### config.mk
export PLATFORM = asap7
export DESIGN_NAME = register_file_sb
export DESIGN_NICKNAME = d
export VERILOG_FILES = /design/src/rtl/register_file_sb.sv
export SDC_FILE = /design/constraint.sdc
export NUM_CORES = 2
export LEC_CHECK = 0
export BUFFER_PORTS_ARGS = -buffer_cell BUFx2_ASAP7_75t_R
export CAP_MARGIN = 25
export CORE_MARGIN = 1
export CORE_UTILIZATION = 40
export CORNER = WC
export DETAILED_ROUTE_END_ITERATION = 10
export GPL_ROUTABILITY_DRIVEN = 0
export PLACE_DENSITY_LB_ADDON = 0.12
export SLEW_MARGIN = 40
export SYNTH_ARGS = -nofsm -noshare
export SYNTH_HDL_FRONTEND = slang
export SYNTH_SLANG_ARGS = --single-unit
### constraint.sdc
# times in ps, capacitances in fF
create_clock -name clk -period 732 [get_ports clk]
set_input_delay 146.4 -clock clk [delete_from_list [all_inputs] [get_ports clk]]
set_output_delay 146.4 -clock clk [all_outputs]
set_load 5 [all_outputs]
### src/rtl/register_file_sb.sv
// Integer register file with per-register write-pending scoreboard.
// Combinational reads with write-through bypass; one synchronous write port.
module register_file_sb #(
   parameter int bits            = 32,
   parameter int no_of_registers = 32,
   parameter int read_ports      = 2,
   parameter int addr_width_DMEM = 10,
   parameter int sp_index        = 2,
   localparam int AW = $clog2(no_of_registers)
) (
   input  logic                       clk,
   input  logic                       async_reset_n,
   input  logic [read_ports*AW-1:0]   rs_addr,
   output logic [read_ports*bits-1:0] rs_data,
   output logic [read_ports-1:0]      rs_busy,
   output logic                       hazard,
   input  logic                       we,
   input  logic [AW-1:0]              rd_addr,
   input  logic [bits-1:0]            rd_data,
   input  logic                       issue_en,
   input  logic [AW-1:0]              issue_addr,
   input  logic                       flush
);

   localparam int NSLOT = 2**AW;
   localparam logic [bits-1:0] SP_RST =
      bits'(64'd1 << addr_width_DMEM);

   logic [bits-1:0]            regs_q [1:no_of_registers-1];
   logic [bits-1:0]            regs_d [1:no_of_registers-1];
   logic [no_of_registers-1:1] busy_q;
   logic [no_of_registers-1:1] busy_d;

   logic [bits-1:0]  rf [NSLOT];
   logic [NSLOT-1:0] valid;
   logic [NSLOT-1:0] busy_v;

   // Next state: writeback clears busy, issue re-marks it, flush wins.
   always_comb begin
      for (int n = 1; n < no_of_registers; n++) begin
         regs_d[n] = regs_q[n];
         busy_d[n] = busy_q[n];
         if (we && rd_addr == AW'(n)) begin
            regs_d[n] = rd_data;
            busy_d[n] = 1'b0;
         end
         if (issue_en && issue_addr == AW'(n)) begin
            busy_d[n] = 1'b1;
         end
         if (flush) begin
            busy_d[n] = 1'b0;
         end
      end
   end

   // Storage and scoreboard; SP resets to the top of data memory.
   always_ff @(posedge clk or negedge async_reset_n) begin
      if (!async_reset_n) begin
         for (int n = 1; n < no_of_registers; n++) begin
            regs_q[n] <= (n == sp_index) ? SP_RST : '0;
         end
         busy_q <= '0;
      end else begin
         regs_q <= regs_d;
         busy_q <= busy_d;
      end
   end

   // Expand to the full address space; x0 and unused slots read as empty.
   always_comb begin
      for (int n = 0; n < NSLOT; n++) begin
         valid[n]  = 1'b0;
         rf[n]     = '0;
         busy_v[n] = 1'b0;
      end
      for (int n = 1; n < no_of_registers; n++) begin
         valid[n]  = 1'b1;
         rf[n]     = regs_q[n];
         busy_v[n] = busy_q[n];
      end
   end

   // Read ports: zero for x0/out-of-range, then bypass, then storage.
   always_comb begin
      logic [AW-1:0] a;
      logic          byp;
      a       = '0;
      byp     = 1'b0;
      rs_data = '0;
      rs_busy = '0;
      for (int i = 0; i < read_ports; i++) begin
         a   = rs_addr[i*AW +: AW];
         byp = we && (rd_addr == a);
         rs_data[i*bits +: bits] =
            !valid[a] ? '0 : (byp ? rd_data : rf[a]);
         rs_busy[i] = valid[a] && busy_v[a] && !byp;
      end
   end

   assign hazard = |rs_busy;

endmodule
# Word level (Yosys, flattened, before mapping)
# Memory sizes are Yosys's and may differ from the RTL's.
# Index checks and enable logic that the tools add are counted.
# word_totals
ff_bits,1023
rom_bits,64
in_bits,57
memories,2
# classes
magnitude_cmp,4
eq_ne,64
mux,109
n_bitwise,2
reduce_logical,102
# memory_table
memory,words,word_bits,rd,rd_ports_with_merged_regs,write_ports,line_no,source
(name not given),32,1,1,0,0,96,rs_busy[i] = valid[a] && busy_v[a] && !byp;
(name not given),32,1,1,0,0,96,
# op_table
op,n
$bmux W32 S5,2
$mux W32,8
$eq A5 B5 Y1 const B,32
$mux W1,97
$reduce_bool A3 Y1,31
$eq A5 B4 Y1 const B,16
$logic_and A1 B1 Y1,68
$eq A5 B3 Y1 const B,8
$eq A5 B2 Y1 const B,4
$ge A6 B6 Y1 const B,2
$lt A5 B6 Y1 const B,2
$not A5 Y6,2
$bmux W1 S5,2
$eq A5 B1 Y1 const B,2
$eq A5 B5 Y1,2
$logic_not A1 Y1,2
$reduce_or A2 Y1,1

# Longest topological paths before layout
# depth
depth_word,6
ltp_mapped,11

# Worst setup path before layout
# OpenSTA, ideal clock, no wires.
# synth_path
path_type,input to output
startpoint,in rs_addr[1]
endpoint,out hazard
t_arrival_ps,529.9
slack_ps,55.7
stages,8
n_path_buf,3
path_cell_list,BUFx3 -> BUFx3 -> BUFx2 -> OA211x2 -> OR3x1 -> AND3x1 -> OA221x2 -> OR2x2
# synth_via
elab_chain_cells,5
# synth_rtl
element,line_no,source
start: declaration,13,"input logic [read_ports*AW-1:0] rs_addr,"
$mem_v2 Z32 W1 (tied with other cells),--,
$mux W1 (not written as such) / $logic_and A1 B1 Y1 (equally long branches),"96, 93",
$logic_and A1 B1 Y1 / $logic_not A1 Y1 (equally long branches),96,
$logic_and A1 B1 Y1 *,96,
via rs_busy[0],15,"output logic [read_ports-1:0] rs_busy,"
$reduce_or A2 Y1 *,100,assign hazard = |rs_busy;
end: declaration,16,"output logic hazard,"
# The timed path passes the listed nets; every way through them passes the cells marked *. The select of a mux whose other input is x is not followed.

# Worst setup path in the final report
# layout_path
startpoint,in rs_addr[0]
endpoint,out rs_data[4]
# layout_via
elab_chain_cells,6
# layout_rtl
element,line_no,source
$not A5 Y6 (not written as such),95,!valid[a] ? '0 : (byp ? rd_data : rf[a]);
$bmux W32 S5,95,
$mux W32 (not written as such) (2 in a row),95,
$mux W32,95,
$mux W32 *,95,
end: declaration,14,"output logic [read_ports*bits-1:0] rs_data,"
# Mark *: on every way between the ends. The rest lies on a longest branch, timed or not. The select of a mux whose other input is x is not followed.

==> impl_metrics.env <==
export IMPL_status="finished with violations"
export IMPL_failed_checks="negative setup slack"
export IMPL_syn_cell_area_um2=950
export IMPL_async_reset_ff_frac=1.00
export IMPL_diodes=0
export IMPL_critPathKind="input port to primary output"
export IMPL_synth_adder_area_share=0
export IMPL_worstSkewPairLatency_ps=131
export IMPL_drt_total_wl_um=34100
export IMPL_synth_main_ff_cell="DFFASRHQNx1"
export IMPL_detail_route_drc_violations=0
export IMPL_hold_violations=0
export IMPL_worst_clk_skew_ps=0
export IMPL_cp_start_kind="input port"
export IMPL_gate_count_post_synth=7346
export IMPL_syn_mean_instance_area_um2=0.129
export IMPL_maxSlewHeadroom=0.305
export IMPL_synth_top_cells_by_count="AO21x1 (1,214), NOR2x1 (1,068), DFFASRHQNx1 (1,023), NAND2x1 (848), OA211x2 (837)"
export IMPL_hold_path_class="input port to async pin"
export IMPL_path_cells="BUFx16f > INVx11 > BUFx5 > OA211x2 > OA21x2 > OR4x1 > AO32x1 > BUFx3"
export IMPL_dominant_combinational_cell_family_by_area_after_synthesis="compound AO/OA/AOI/OAI gates"
export IMPL_maximum_number_of_pins_on_one_net_before_global_route_repair=63
export IMPL_setup_tns_final_ps=-421
export IMPL_synth_sequential_area_ratio=0.408
export IMPL_numCtsBuffers=68
export IMPL_num_nets_final=8700
export IMPL_design_core_area_um2=2360
export IMPL_finalCritPeriodShare=1.03
export IMPL_clk_transition_reported_paths_ps=19
export IMPL_ys_seq_elements=1023
export IMPL_sequential_cell_area_um2=388
export IMPL_netlist_area_leader_share=0.408
export IMPL_dp_cells=8813
export IMPL_fillers=12037
export IMPL_multi_input_comb_area_um2=476
export IMPL_route_antenna_remaining_nets=0
export IMPL_grt_pass1_wl_um=45800
export IMPL_first_global_vias=64371
export IMPL_vdd_drop_max_mv=4.31
export IMPL_maximum_fanout_count_along_the_critical_path=19
export IMPL_synth_compound_area_frac=0.275
export IMPL_row_count=180
export IMPL_synth_xor_xnor_area_share=0.00101
export IMPL_timing_fmax_ghz=1.32
export IMPL_cts_buffer_depth=3
export IMPL_worst_endpoint_required_ps=586
export IMPL_drt_iter0_drc=2507
export IMPL_finalMaxSlewViolations=0
export IMPL_start_util=0.402
export IMPL_critPathMaxStageDelay_ps=75
export IMPL_full_die_area_um2=2570
export IMPL_post_route_cells_drive_above_1_share=0.272
export IMPL_setup_repair_after_global_routing_missed_its_margin="yes"
export IMPL_post_drt_wl_per_cell_um=3.73
export IMPL_ys_types=37
export IMPL_cellLeakagePower_nw=11000
export IMPL_tightestPinTransition_ps=222
export IMPL_io_pin_count=124
export IMPL_hpwl_um=21800
export IMPL_synth_simple_gate_area_share=0.224
export IMPL_cts_htree_levels=3
export IMPL_i_o_buffers=123
export IMPL_sum_of_overflow_across_all_layers_after_global_routing=0
export IMPL_finalCriticalPeriod_ps=757
export IMPL_cts_root_buf="BUFx16f"
export IMPL_placedInstanceArea_um2=1030
export IMPL_holdBufCountCts=0
export IMPL_stdcell_count=9142
export IMPL_final_setup_viol_count=49
export IMPL_yosysTopAreaCell="DFFASRHQNx1"
export IMPL_post_route_util=0.469
export IMPL_synthMostInstantiatedCell="AO21x1"
export IMPL_worstSetupEndpointType="primary output"
export IMPL_number_of_max_capacitance_violations_reported=0
export IMPL_yosysWarningCount=1
export IMPL_die_w_um=50.7
export IMPL_dieHeight_um=50.7
export IMPL_post_synth_main_area_contributors="DFFASRHQNx1 (41%), AO21x1 (11%), OA211x2 (10%)"
export IMPL_final_critical_path_setup_slack_ps=-25.2
export IMPL_design_area_um2=1110
export IMPL_cp_slowest_cell="OR4x1"
export IMPL_clock_sinks=1023
export IMPL_avgViaCountPerCell=8.73
export IMPL_power_density_of_the_placed_cells_nw_per_um2=4280
export IMPL_tritoncts_clock_tree="done"
export IMPL_layout_area_overhead_vs_synth_pct=16.8
export IMPL_firstDrtPassIters=5
export IMPL_gr_usage_all_layers=0.151
export IMPL_crit_arrival_ps=611
export IMPL_num_vias=79855
## cells by family (layout without fill, tap and decap cells)
group / count (synthesis) / count (layout)
compound gates: 2528 / 2528
xor+xnor: 6 / 6
buf+inv: 1377 / 1700
flops: 1023 / 1023
other cells: 1 / 1023
simple gates: 2411 / 2411
## per-layer routing
metal	part of all wire	GRT usage	wire [um]
M7	0	0	0
M6	0.00085	0	29
M5	0.023	0.0247	795
M4	0.14	0.0421	4640
M3	0.49	0.310	16600
M2	0.35	0.363	12000
## report_power, final
part	internal, mW	switching [mW]
Combinational	0.821	0.667
Clock	0.828	0.508
Sequential	1.60	0.314
Total	3.25	1.49
## worst max-delay path: cells and delay by family
family,cells,cell delay (ps)
buffers and inverters,4,159
and+or+nand+nor,1,75
AOI/OAI and AO/OA,3,185
## path summary, 6_finish.rpt
path / startpoint / to / slack [ps] / depth (start not counted)
setup / recovery: rs_addr[0] / rs_data[4] / -25 / 8
hold / removal: async_reset_n / regs_q[78] / 15 / 1
setup reg to reg: regs_q[17] / regs_q[17] / 486 / 4
hold reg to reg: busy_q[24] / busy_q[24] / 102 / 2
max in group asynchronous: async_reset_n / regs_q[894] / 418 / 4
min in group clk: rd_data[28] / regs_q[348] / 59 / 2
## cell type report
| type | count | share of cell area |
|---|---|---|
| Tap cell | 451 | 0.0119 |
| Multi-Input combinational cell | 4945 | 0.429 |
| Timing Repair Buffer | 1009 | 0.113 |
| Sequential cell | 1023 | 0.350 |
| Clock inverter | 20 | 0.00183 |
| Clock buffer | 98 | 0.0308 |
| Tie cell | 1023 | 0.0403 |
| Inverter | 571 | 0.0233 |
| Timing Repair inverter | 2 | 0.000210 |
## cells in the final DEF, fill, tap and decap left out, types with 62 or more instances in the layout
master       count
BUFx3          211
BUFx6f         207
AO21x1        1213
OA21x2         189
TIEHIx1       1023
NAND2x1        840
AND2x2         111
BUFx24          62
BUFx2          350
BUFx12f        101
DFFASRHQNx1   1023
OR3x1          181
AO32x1         112
NOR2x1        1066
INVx1          562
OR4x1           99
OA211x2        837
## metrics by stage
step                      power (mW)  hold slack [ps]  worst slack [ps]
final                           4.75             15.2             -25.2
after global routing            4.88             3.07             -26.5
after CTS                       4.70             3.47             -17.2
after detailed placement        3.32              102             -71.6
after global placement          3.31              102             -73.7
after floorplan                 3.07             99.9              55.7
## sequential cells by signal (all words and copies together) (netlist names)
signal  cells
regs_q    992
busy_q     31
## what timing repair did
item                       4_1_cts  5_1_grt
cloned                          24       17
setup endpoints to repair       67       65
setup buffers                   85       42
pin swaps                       82       98
resized for setup              289      169
Note: power is estimated with default switching activity, not from simulation.
